--- config.mk ---
export PLATFORM = asap7
export DESIGN_NAME = tanh_segment_fetch
export DESIGN_NICKNAME = d
export VERILOG_FILES = /design/src/rtl/tanh_segment_fetch.sv
export SDC_FILE = /design/constraint.sdc
export NUM_CORES = 1
export LEC_CHECK = 0
export BUFFER_PORTS_ARGS = -buffer_cell BUFx2_ASAP7_75t_R
export CAP_MARGIN = 40
export CORE_ASPECT_RATIO = 1.1
export CORE_UTILIZATION = 61
export CORNER = BC
export CTS_CLUSTER_SIZE = 20
export DETAILED_ROUTE_END_ITERATION = 12
export PLACE_DENSITY_LB_ADDON = 0.25
export SLEW_MARGIN = 40
export SYNTH_ARGS = -nofsm -noshare
export SYNTH_HDL_FRONTEND = slang
export SYNTH_SLANG_ARGS = --single-unit
export TNS_END_PERCENT = 1
--- constraint.sdc ---
# times in ps, capacitances in fF
create_clock -name clk -period 405 [get_ports clk]
set_input_delay 101.25 -clock clk [delete_from_list [all_inputs] [get_ports clk]]
set_output_delay 101.25 -clock clk [all_outputs]
set_load 2 [all_outputs]
--- src/rtl/tanh_segment_fetch.sv ---
// Tanh front end: splits |x| into a table segment and in-segment fraction,
// then fetches the two bracketing samples for the downstream interpolator.
module tanh_segment_fetch #(
    parameter int DATA_W    = 8,
    parameter int FRAC_W    = 4,
    parameter int N_ENTRIES = 9
) (
    input  logic              clk,
    input  logic              rst,
    input  logic              in_valid,
    output logic              in_ready,
    input  logic [DATA_W-1:0] x,
    output logic              out_valid,
    input  logic              out_ready,
    output logic [DATA_W-1:0] base,
    output logic [DATA_W-1:0] next_data,
    output logic [DATA_W-1:0] change,
    output logic [DATA_W-1:0] remaining,
    input  logic              tbl_we,
    input  logic [3:0]        tbl_addr,
    input  logic [DATA_W-1:0] tbl_data
);

    localparam int MAG_W = DATA_W + 1;
    localparam int IDX_W = MAG_W - FRAC_W;
    localparam int TA_W  = 4;

    localparam logic [IDX_W-1:0] LAST_IDX = IDX_W'(N_ENTRIES - 1);
    localparam logic [TA_W-1:0]  LAST_TA  = TA_W'(N_ENTRIES - 1);

    typedef struct packed {
        logic              neg;
        logic [TA_W-1:0]   idx_b;
        logic [TA_W-1:0]   idx_n;
        logic [FRAC_W-1:0] frac;
    } s1_t;

    function automatic logic [DATA_W-1:0] def_entry(input int i);
        case (i)
            0:       return '0;
            1:       return DATA_W'(12);
            2:       return DATA_W'(15);
            default: return DATA_W'(16);
        endcase
    endfunction

    logic [DATA_W-1:0] tbl_q [N_ENTRIES];

    s1_t               s1_q, s1_d;
    logic              s1_valid_q;
    logic              out_valid_q;
    logic [DATA_W-1:0] base_q, base_d;
    logic [DATA_W-1:0] next_q, next_d;
    logic [DATA_W-1:0] change_q, change_d;
    logic [DATA_W-1:0] rem_q, rem_d;

    logic              s2_adv;
    logic              s1_adv;
    logic [MAG_W-1:0]  sx;
    logic [MAG_W-1:0]  mag;
    logic [IDX_W-1:0]  idx;
    logic [DATA_W-1:0] b_rd;
    logic [DATA_W-1:0] n_rd;

    assign s2_adv   = !out_valid_q || out_ready;
    assign s1_adv   = !s1_valid_q || s2_adv;
    assign in_ready = s1_adv && !rst;

    // One extra magnitude bit so the most negative input keeps its size.
    always_comb begin
        sx       = {x[DATA_W-1], x};
        mag      = x[DATA_W-1] ? (~sx + MAG_W'(1)) : sx;
        idx      = mag[MAG_W-1:FRAC_W];
        s1_d     = '0;
        s1_d.neg = x[DATA_W-1];
        if (idx >= LAST_IDX) begin
            s1_d.idx_b = LAST_TA;
            s1_d.idx_n = LAST_TA;
            s1_d.frac  = '0;
        end else begin
            s1_d.idx_b = idx[TA_W-1:0];
            s1_d.idx_n = idx[TA_W-1:0] + TA_W'(1);
            s1_d.frac  = mag[FRAC_W-1:0];
        end
    end

    always_comb begin
        b_rd     = tbl_q[s1_q.idx_b];
        n_rd     = tbl_q[s1_q.idx_n];
        base_d   = s1_q.neg ? -b_rd : b_rd;
        next_d   = s1_q.neg ? -n_rd : n_rd;
        change_d = next_d - base_d;
        rem_d    = {{(DATA_W-FRAC_W){1'b0}}, s1_q.frac};
    end

    always_ff @(posedge clk) begin
        if (rst) begin
            s1_valid_q <= 1'b0;
            s1_q       <= '0;
        end else if (s1_adv) begin
            s1_valid_q <= in_valid;
            if (in_valid) begin
                s1_q <= s1_d;
            end
        end
    end

    always_ff @(posedge clk) begin
        if (rst) begin
            out_valid_q <= 1'b0;
            base_q      <= '0;
            next_q      <= '0;
            change_q    <= '0;
            rem_q       <= '0;
        end else if (s2_adv) begin
            out_valid_q <= s1_valid_q;
            if (s1_valid_q) begin
                base_q   <= base_d;
                next_q   <= next_d;
                change_q <= change_d;
                rem_q    <= rem_d;
            end
        end
    end

    // Stage 2 samples tbl_q before this edge's write lands: read-first.
    always_ff @(posedge clk) begin
        if (rst) begin
            for (int i = 0; i < N_ENTRIES; i++) begin
                tbl_q[i] <= def_entry(i);
            end
        end else begin
            for (int i = 0; i < N_ENTRIES; i++) begin
                if (tbl_we && tbl_addr == TA_W'(i)) begin
                    tbl_q[i] <= tbl_data;
                end
            end
        end
    end

    assign out_valid = out_valid_q;
    assign base      = base_q;
    assign next_data = next_q;
    assign change    = change_q;
    assign remaining = rem_q;

endmodule
* Word-level counts from Yosys, hierarchy flattened
Memory sizes are Yosys's and may differ from the RTL's. A register that Yosys moved wholly into a read port is not among the register bits.
Cells that the tools add are included.
W data, S select, Z words.
** Storage, ports and cells
- Bits in registers :: 43
- Bits in writable memories :: 72
- Output and inout bits :: 34
- Logic and storage cells :: 99
- Memories :: 1
** Cells by class
- $add $sub $neg :: 5
- Order comparisons :: 1
- Eq/ne operators :: 8
- Muxes and demuxes :: 46
- Bitwise logic cells :: 10
- Reduce and logical (&&, ||, !) cells :: 18
** Memory list
- tbl_q :: words 9, width 8, read ports 2, clocked after memory_dff 2, write ports 9, line 47 : logic [DATA_W-1:0] tbl_q [N_ENTRIES];
** Operators with widths (number)
- $mux W8 :: 11
- $mux W1 :: 29
- $eq A4 B3 Y1 const B :: 4
- $mux W4 :: 4
- $neg A8 Y8 :: 2
- $mux W12 :: 1
- $logic_and A1 B1 Y1 :: 10
- $add A9 B1 Y9 const B :: 1
- $mux W9 :: 1
- $not A9 Y9 :: 1
- $or A1 B1 Y1 :: 9
- $eq A4 B2 Y1 const B :: 2
- $sub A8 B8 Y8 :: 1
- $ge A5 B4 Y1 const B :: 1
- $add A4 B1 Y4 const B :: 1
- $eq A4 B1 Y1 const B :: 1
- $eq A4 B4 Y1 const B :: 1
- $logic_not A4 Y1 :: 1
- $reduce_and A2 Y1 :: 2
- $logic_not A1 Y1 :: 3
- $logic_or A1 B1 Y1 :: 2

* Depth between registers and ports, before layout
Gate-level depths: netlist of run 1.
- Word-level depth :: 7
- Mapped depth :: 15
- Gate-level depth less buffers :: 13

* Least setup slack after synthesis of run 1
No wires, ideal clock.
- Kind :: reg-to-reg
- Start point :: reg with a tool-made name
- End point :: reg change_q[7] (netlist: change[7])
- Setup time :: 15.4 ps
- Data arrival time :: 335.2 ps
- Data required time :: 389.6 ps
- Path slack :: 54.4 ps
- Stages on the path, launching flop included :: 16
- Buffers on the path :: 2
- Clock period less this slack :: 350.6 ps
- Cells stage by stage :: DFFHQNx1 -> BUFx6f -> BUFx6f -> AND2x2 -> AO21x1 -> AOI221x1 -> AO22x1 -> AND2x2 -> XNOR2x2 -> FAx1 -> FAx1 -> AOI21x1 -> OA31x2 -> MAJx2 -> OR4x1 -> AND4x1
** RTL lines
- end signal, assigned :: line 120 : change_q <= change_d;
- end, declared :: line 54 : logic [DATA_W-1:0] change_q, change_d;

==> impl_metrics.yaml, run 1 <==
sta:
  setup_slack_ps: 33.5
  post-route-period-util_pct: 91.7
  worst_pin_slew_ps: 140
  min_period_ps: 372
  maxSlewViolCount: 0
  fin_skew_ps: 3.36
  setup_viol: 0
  fmax_mhz: 2690
  hold_viol: 0
  rsz0062_at_grt: "false"
  hold_slack_ps: 38.3
  max_slew_margin_pct: 56.2
  setup_tns_ps: 0
yosys:
  mappedNetlistArea_um2: 101
  ys_ff_latch: 123
  synthCells: 826
  async_reset_ff_share_pct: 0
  synth_flop_cell: "DFFHQNx1"
  yosysUniqueCellTypes: 37
  syn_area_per_cell_um2: 0.123
  yosys_warnings: 8
  ys_seq_area_share_pct: 35.4
clocking:
  clk_pin_slew_ps: 10
  cts.sink_count: 123
  cts_resized: 0
  cts_inserted_buffers: 17
  cts_root_buffer: "BUFx4"
  clk_latency_ps: 61
  cts_setup_buffers: 0
  clockBufferDepth: 2
  cts_tree: "built"
  holdBufCountCts: 0
  h-tree-depth: 4
worst_setup_path:
  cp_cell_sequence: "BUFx3 -> NAND2x1 -> OA211x2 -> OR3x1 -> AO32x1 -> OR4x1 -> AND2x2 -> XOR2x2 -> AO222x2 -> OA211x2 -> XNOR2x1 -> AOI21x1"
  cp_slowest_cell: "DFFHQNx1"
  cp-start-kind: "flop"
  cp.required_ps: 451
  end_kind: "flop"
  setup.worst_path.class: "flop to flop"
  cp_max_fo: 17
  cp_num_buf_inv: 1
  cp_top_family: "compound AO/OA/AOI/OAI gates"
  cpMostUsedCell: "OA211x2"
  slowest_delay_ps: 61
  cp.arrival_ps: 418
grt:
  grt_overflow: 0
  grt.total_usage_pct: 10.6
  grt_pass1_vias: 6525
  grt_pass1_wl_um: 3100
  grt_max_degree: 45
floorplan:
  die_h_um: 15.5
  rows: 49
  start_util_pct: 62.5
  die-area_um2: 222
  die_w_um: 14.3
  ios: 59
  core-area_um2: 162
routing:
  drt.antenna.violating_nets: 0
  drtPass1Iterations: 6
  drt_wl_total_um: 1930
  wl_per_cell_um: 2.00
  drc: 0
  via_per_inst: 7.41
  drt_iter0_drc: 140
  via_count: 7167
placed_design:
  port_buffers: 54
  dp.cells: 938
  place_ws_ps: 35.7
  dp_hpwl_um: 1470
  gp_congestion: 0.591
layout:
  postLayoutCoreUtil_pct: 67.8
  diodes: 0
  final_layout_size_suffix_gt1_share_pct: 33.4
  area_delta_synth_final_pct: 8.49
  instances_no_fill: 967
  layout.nets: 886
power:
  p_leak_nw: 72.0
  p_per_area_nw_per_um2: 13100
  ir_drop_mv: 3.71
worst_hold_path:
  min_path_type: "flop to flop"
status:
  status: "finished, final reports clean"
flow_run:
  max-cap-violations: 0
sequential cells by signal, indices dropped and copies added, names as in the netlist, named ones only:
register    count
tbl_q          72
s1_q            9
base            8
change          8
next_data       8
rem_d           4
remaining       4
out_valid       1
s1_valid_q      1
synthesized netlist by cell type, types with 2 or more instances:
master	n	area [um2]
AO221x1	2	0.292
OA211x2	80	9.33
OR4x1	4	0.408
XOR2x2	10	1.60
OR2x2	5	0.437
AOI21x1	4	0.467
AO22x1	9	1.18
XNOR2x1	3	0.525
INVx1	98	4.29
AND4x1	2	0.204
INVx2	2	0.117
AO21x1	98	8.57
FAx1	2	0.408
NAND2x1	86	7.52
OA21x2	26	2.65
AND2x2	42	3.67
BUFx3	5	0.437
AOI22x1	4	0.583
AND3x1	16	1.40
XNOR2x2	19	3.05
OA31x2	5	1.09
MAJx2	3	0.394
AOI221x1	7	1.43
NOR2x1	62	5.42
BUFx6f	6	0.875
AO32x1	10	1.17
DFFHQNx1	123	35.9
OR3x1	41	3.59
BUFx2	44	3.21
worst register-to-register path: stages, from the launching register on:
cell and delay (ps):
DFFHQNx1 61, BUFx3 35, NAND2x1 10, OA211x2 27
OR3x1 20, AO32x1 38, OR4x1 39, AND2x2 20
XOR2x2 24, AO222x2 32, OA211x2 27, XNOR2x1 16
AOI21x1 9
cell usage in the layout (no fill, tap or decap), drive strengths merged, types with 22 or more instances in the layout:
cell,Yosys,final
DFFHQN,123,123
INV,100,104
AO21,98,98
BUF,55,91
NAND2,86,86
OA211,80,80
NOR2,62,62
AND2,42,42
OR3,41,41
OA21,26,26
XNOR2,22,22
where the power goes:
part | internal (mW) | switching [mW]
registers | 0.499 | 0.0237
clock network | 0.328 | 0.186
logic | 0.208 | 0.196
cell families after synthesis:
group / count (synthesis) / synth area share (%)
XOR/XNOR: 32 / 5.11
flip-flops: 123 / 35.4
AO/OA/AOI/OAI: 250 / 27.2
buffers and inverters: 155 / 8.80
AND/OR/NAND/NOR: 260 / 22.7
adder cells (fa/ha/maj): 5 / 0.791
other: 1 / 0.0432
routing by layer:
metal  GRT usage, %  wire length [um]  vias to the layer above
M1                -                 -                     2852
M2             24.0               762                     3861
M3             21.5               939                      404
M4             2.41               159                       50
M5             3.74                71                        0
M6                0                 0                        0
M7                0                 0                        -
cell type report:
type	count	area (um2)
Clock buffer	25	4.77
Clock inverter	4	0.321
Fill cell	844	52.2
Inverter	100	4.40
Multi-Input combinational cell	547	56.5
Sequential cell	123	35.9
Tap cell	98	2.86
Tie cell	4	0.175
Timing Repair Buffer	66	5.04
metrics by stage:
stage          instance area (um2)  power [mW]
2_1_floorplan                  101       0.896
3_3_place_gp                   105       0.931
3_5_place_dp                   105       0.937
4_1_cts                        110        1.44
5_1_grt                        110        1.48
6_report                       110        1.44
path summary, 6_finish.rpt:
path | to | slack, ps | cells past startpoint | start
hold reg to reg | flop | 38 | 1 | s1_q[11]
setup / recovery | change[6] | 33 | 12 | flop
hold / removal | flop | 38 | 1 | s1_q[11]
setup reg to reg | change[6] | 33 | 12 | flop
Note: power is estimated with default switching activity, not from simulation.
==> inputs of run 2 (changes only) <==
--- a/config.mk
+++ b/config.mk
@@ -8,11 +8,13 @@
 export BUFFER_PORTS_ARGS = -buffer_cell BUFx2_ASAP7_75t_R
 export CAP_MARGIN = 40
 export CORE_ASPECT_RATIO = 1.1
-export CORE_UTILIZATION = 61
+export CORE_UTILIZATION = 62
 export CORNER = BC
+export CTS_BUF_LIST = BUFx4_ASAP7_75t_R BUFx8_ASAP7_75t_R
 export CTS_CLUSTER_SIZE = 20
 export DETAILED_ROUTE_END_ITERATION = 12
 export PLACE_DENSITY_LB_ADDON = 0.25
+export REMOVE_ABC_BUFFERS = 1
 export SLEW_MARGIN = 40
 export SYNTH_ARGS = -nofsm -noshare
 export SYNTH_HDL_FRONTEND = slang
==> run 2 against run 1 <==
  * Maximum frequency grew 0.55%
  * Highest routed layer unchanged
  * Critical path depth grew 1
  * Sequential cell count unchanged
  * Clock-buffer cell count shrank 2
  * Total power fell by 6.5%
  * Largest power group unchanged
  * Critical path type unchanged
==> impl_metrics.yaml, run 2 (synthesized netlist as in run 1, its figures left out) <==
layout:
  final_layout_size_suffix_gt1_share_pct: 33.6
  postLayoutCoreUtil_pct: 68.0
  largest_reg_flops: 72
  final_common_cell: "DFFHQNx1"
  final_cell_mix: "123 x DFFHQNx1, 98 x INVx1, 98 x AO21x1, 86 x NAND2x1, 80 x OA211x2"
  regMostFlops: "tbl_q"
  diodes: 0
  biggestRegsByFlops: "tbl_q (72), s1_q (9)"
  area_delta_synth_final_pct: 7.77
  finish.instance_area_um2: 109
  layout.nets: 888
routing:
  drc: 0
  drt_iter0_drc: 202
  drt.antenna.violating_nets: 0
  m2Wirelength_um: 714
  wl_m4_um: 199
  via_count: 7192
  drt_wl_total_um: 1960
  wl_per_cell_um: 2.02
  wl_m3_um: 991
  via_per_inst: 7.41
  drtPass1Iterations: 4
worst_setup_path:
  cp_num_buf_inv: 1
  cp.required_ps: 453
  cpMostUsedCell: "FAx1"
  cp_top_family: "compound AO/OA/AOI/OAI gates"
  setup.worst_path.class: "flop to flop"
  end_kind: "flop"
  rr_endpoint: "change[7]"
  reg2reg_depth: 13
  slowest_delay_ps: 62
  cp_max_fo: 17
  cp-start-kind: "flop"
  cp.arrival_ps: 418
  cp_cell_sequence: "BUFx3 -> NAND2x1 -> OA211x2 -> OR3x1 -> AO22x1 -> XNOR2x2 -> FAx1 -> FAx1 -> AOI21x1 -> OA31x2 -> MAJx2 -> OR4x1 -> AND4x1"
  cp_slowest_cell: "DFFHQNx1"
  r2r_slack_ps: 36
placed_design:
  dp_hpwl_um: 1490
  gp_congestion: 0.613
  dpl_cell_area_um2: 105
  port_buffers: 54
sta:
  rsz0062_at_grt: "false"
  max_slew_margin_pct: 60.7
  fin_skew_ps: 6.39
  worst_pin_slew_ps: 126
  hold_viol: 0
  maxSlewViolCount: 0
  min_period_ps: 369
  post-route-period-util_pct: 91.2
  setup_viol: 0
  fmax_mhz: 2710
grt:
  grt.total_usage_pct: 11.2
  grt_pass1_vias: 6753
  grt_overflow: 0
  grt_max_degree: 45
  grt_pass1_wl_um: 3180
clocking:
  cts_setup_buffers: 0
  cts_root_buffer: "BUFx4"
  clockBufferDepth: 2
  h-tree-depth: 4
  cts_inserted_buffers: 17
  cts_tree: "built"
  holdBufCountCts: 0
  clk_latency_ps: 60
  cts.sink_count: 123
  clk_pin_slew_ps: 12
  cts_resized: 0
floorplan:
  die_h_um: 15.4
  die_w_um: 14.2
  ios: 59
  start_util_pct: 63.1
  rows: 49
  die-area_um2: 219
  core-area_um2: 161
flow_run:
  max-cap-violations: 0
power:
  ir_drop_mv: 3.14
  p_leak_nw: 70.9
  p_per_area_nw_per_um2: 12300
worst_hold_path:
  worstHoldPathCells: 1
  worstHoldStart: "s1_q[11]"
  min_path_type: "flop to flop"
status:
  status: "finished, final reports clean"
-- run 2: cell types whose count changed in the layout (fill, tap and decap cells not counted), sizes merged --
cell  change
INV       +3
-- run 2: routing by layer --
| layer | part of all wire (%) | vias up | track usage, % |
|---|---|---|---|
| M1 | - | 2858 | - |
| M2 | 36 | 3861 | 24.6 |
| M3 | 51 | 413 | 23.3 |
| M4 | 10 | 60 | 3.14 |
| M5 | 2.8 | 0 | 3.14 |
| M6 | 0 | 0 | 0 |
| M7 | 0 | - | 0 |
-- run 2: power breakdown --
group / internal [mW] / switching (mW) / leakage, nW / total [mW]
Combinational: 0.209 / 0.198 / 47.9 / 0.406
Sequential: 0.498 / 0.0234 / 19.6 / 0.522
Clock: 0.239 / 0.180 / 3.48 / 0.419
-- run 2: final cells by class --
class / instances / area (um2)
clock buffers: 23 / 3.66
multi-input cells: 547 / 56.5
inverters: 100 / 4.40
repair buffers: 68 / 5.22
well taps: 98 / 2.86
fillers: 834 / 51.5
flip-flops and latches: 123 / 35.9
clock inverters: 7 / 0.525
tie cells: 4 / 0.175
-- run 2: worst max-delay path by stage --
stage                     start        end  slack [ps]  cells past startpoint
after global placement     flop  change[7]          41                     13
after detailed placement   flop  change[7]          35                     13
after global routing       flop  change[7]          21                     13
after floorplan            flop  change[7]         -54                     13
after CTS                  flop  change[7]          38                     13
final                      flop  change[7]          36                     13
-- run 2: worst register-to-register path, stage by stage (launching register included) --
cell and delay (ps):
DFFHQNx1 62, BUFx3 35, NAND2x1 11, OA211x2 27
OR3x1 22, AO22x1 25, XNOR2x2 25, FAx1 28
FAx1 30, AOI21x1 16, OA31x2 27, MAJx2 20
OR4x1 13, AND4x1 21
-- run 2: through the flow --
| step | hold slack, ps | setup slack, ps | total power [mW] | setup TNS (ps) | std cells |
|---|---|---|---|---|---|
| after floorplan | 38.4 | -53.7 | 0.884 | -189 | 774 |
| after global placement | 40.0 | 40.5 | 0.935 | 0 | 940 |
| after detailed placement | 40.4 | 35.2 | 0.940 | 0 | 940 |
| after CTS | 41.2 | 37.6 | 1.35 | 0 | 970 |
| after global routing | 42.8 | 21.1 | 1.38 | 0 | 970 |
| final | 40.5 | 35.5 | 1.35 | 0 | 970 |
==> inputs of run 3 (changes only) <==
--- a/config.mk
+++ b/config.mk
@@ -13,7 +13,7 @@
 export CTS_BUF_LIST = BUFx4_ASAP7_75t_R BUFx8_ASAP7_75t_R
 export CTS_CLUSTER_SIZE = 20
 export DETAILED_ROUTE_END_ITERATION = 12
-export PLACE_DENSITY_LB_ADDON = 0.25
+export PLACE_DENSITY = 0.84
 export REMOVE_ABC_BUFFERS = 1
 export SLEW_MARGIN = 40
 export SYNTH_ARGS = -nofsm -noshare
==> run 3 against run 2 <==
  * Via count is 0.11% higher
  * Total power increased by 0.26%
  * First-iteration DRC count fell by 21%
  * Clock skew fell by 2.3 ps
  * Critical path type unchanged
  * Critical endpoint unchanged
  * Highest routed layer unchanged
==> impl_metrics.yaml, run 3 (synthesized netlist as in run 1, its figures left out) <==
clocking:
  cts.sink_count: 123
  cts_resized: 0
  cts_tree: "built"
  clk_latency_ps: 59
  h-tree-depth: 4
  clockBufferDepth: 2
  holdBufCountCts: 0
  cts_inserted_buffers: 17
  cts_setup_buffers: 0
  cts_root_buffer: "BUFx4"
  clk_pin_slew_ps: 13
sta:
  worst_pin_slew_ps: 127
  maxSlewViolCount: 0
  hold_viol: 0
  post-route-period-util_pct: 91.7
  fmax_mhz: 2690
  max_slew_margin_pct: 60.2
  hold_slack_ps: 37.3
  setup_slack_ps: 33.6
  fin_skew_ps: 4.09
  rsz0062_at_grt: "false"
  min_period_ps: 371
  setup_viol: 0
worst_setup_path:
  cp_cell_sequence: "AND2x2 -> AND3x1 -> AO22x1 -> NAND2x1 -> XNOR2x2 -> FAx1 -> FAx1 -> AOI21x1 -> OA31x2 -> MAJx2 -> OR4x1 -> AND4x1"
  cp.required_ps: 453
  cp_max_fo: 11
  setup.worst_path.class: "flop to flop"
  slowest_delay_ps: 60
  cp_slowest_cell: "DFFHQNx1"
  cp.arrival_ps: 420
  end_kind: "flop"
  cpMostUsedCell: "FAx1"
  cp-start-kind: "flop"
grt:
  grt_pass1_vias: 6342
  grt_pass1_wl_um: 3020
  grt_overflow: 0
  grt_max_degree: 45
  grt.total_usage_pct: 10.7
routing:
  drt.antenna.violating_nets: 0
  drt_iter0_drc: 160
  drt_wl_total_um: 1900
  wl_per_cell_um: 1.96
  via_per_inst: 7.43
  via_count: 7200
  drtPass1Iterations: 6
  drc: 0
layout:
  layout.nets: 885
  final_common_cell: "DFFHQNx1"
  regMostFlops: "tbl_q"
  fill_cells: 799
  largest_reg_flops: 72
  finish.instance_area_um2: 109
  biggestRegsByFlops: "tbl_q (72), s1_q (9)"
  area_delta_synth_final_pct: 7.95
  diodes: 0
  final_cell_mix: "123 x DFFHQNx1, 98 x INVx1, 98 x AO21x1, 86 x NAND2x1, 80 x OA211x2"
  final_layout_size_suffix_gt1_share_pct: 33.5
floorplan:
  core-area_um2: 161
  die_w_um: 14.2
  ios: 59
  die_h_um: 15.4
  rows: 49
  die-area_um2: 219
  start_util_pct: 63.1
placed_design:
  place_ws_ps: 36.4
  dpl_cell_area_um2: 105
  dp_hpwl_um: 1440
  gp_congestion: 0.608
  port_buffers: 54
power:
  p_leak_nw: 71.0
  p_per_area_nw_per_um2: 12300
  ir_drop_mv: 3.80
flow_run:
  max-cap-violations: 0
status:
  status: "finished, final reports clean"
worst_hold_path:
  min_path_type: "flop to flop"
==> run 3: cell types whose count changed in the layout (fill, tap and decap cells not counted), sizes merged <==
cell     delta
BUF         -7
CKINVDC     +1
INV         +5
==> run 3: routing by layer <==
metal | vias up | global-route usage [%] | routed length (um)
M4 | 64 | 2.64 | 181
M2 | 3854 | 24.4 | 708
M7 | - | 0 | 0
M1 | 2853 | - | -
M3 | 429 | 21.8 | 961
M5 | 0 | 3.03 | 50
M6 | 0 | 0 | 0
==> run 3: report_power, final <==
group / switching (mW) / total (mW) / leakage [nW] / internal [mW]
combinational: 0.195 / 0.402 / 47.7 / 0.207
clock: 0.201 / 0.427 / 3.64 / 0.226
sequential: 0.0237 / 0.522 / 19.6 / 0.498
total: 0.420 / 1.35 / 71.0 / 0.931
==> run 3: layout make-up <==
class | instances | area (um2) | area share, %
Sequential cell | 123 | 35.9 | 32.8
Multi-Input combinational cell | 547 | 56.5 | 51.7
Clock inverter | 13 | 1.33 | 1.21
Inverter | 100 | 4.40 | 4.02
Timing Repair Buffer | 65 | 5.02 | 4.58
Tie cell | 4 | 0.175 | 0.160
Clock buffer | 19 | 3.25 | 2.97
Tap cell | 98 | 2.86 | 2.61
==> run 3: worst max-delay path, delay by kind of cell, from the launching register on <==
kind | cells | cell delay (ps)
AOI/OAI and AO/OA | 3 | 78
xor gates and xnor gates | 1 | 31
adders and majority gates | 3 | 76
DFF | 1 | 60
and+or+nand+nor | 5 | 112
==> run 3: path summary, 6_finish.rpt <==
path                 start   endpoint  slack [ps]  cells after the start
setup / recovery      flop  change[7]          34                     12
hold / removal    s1_q[11]       flop          37                      1
setup reg to reg      flop  change[7]          34                     12
hold reg to reg   s1_q[11]       flop          37                      1
==> run 3: metrics by stage <==
stage | instances | power, mW | setup TNS (ps) | utilization, %
2_1_floorplan | 774 | 0.884 | -189 | -
3_3_place_gp | 937 | 0.930 | 0 | 65.2
3_5_place_dp | 937 | 0.935 | 0 | 65.2
4_1_cts | 969 | 1.35 | 0 | 68.1
5_1_grt | 969 | 1.39 | 0 | 68.1
6_report | 969 | 1.35 | 0 | 68.1
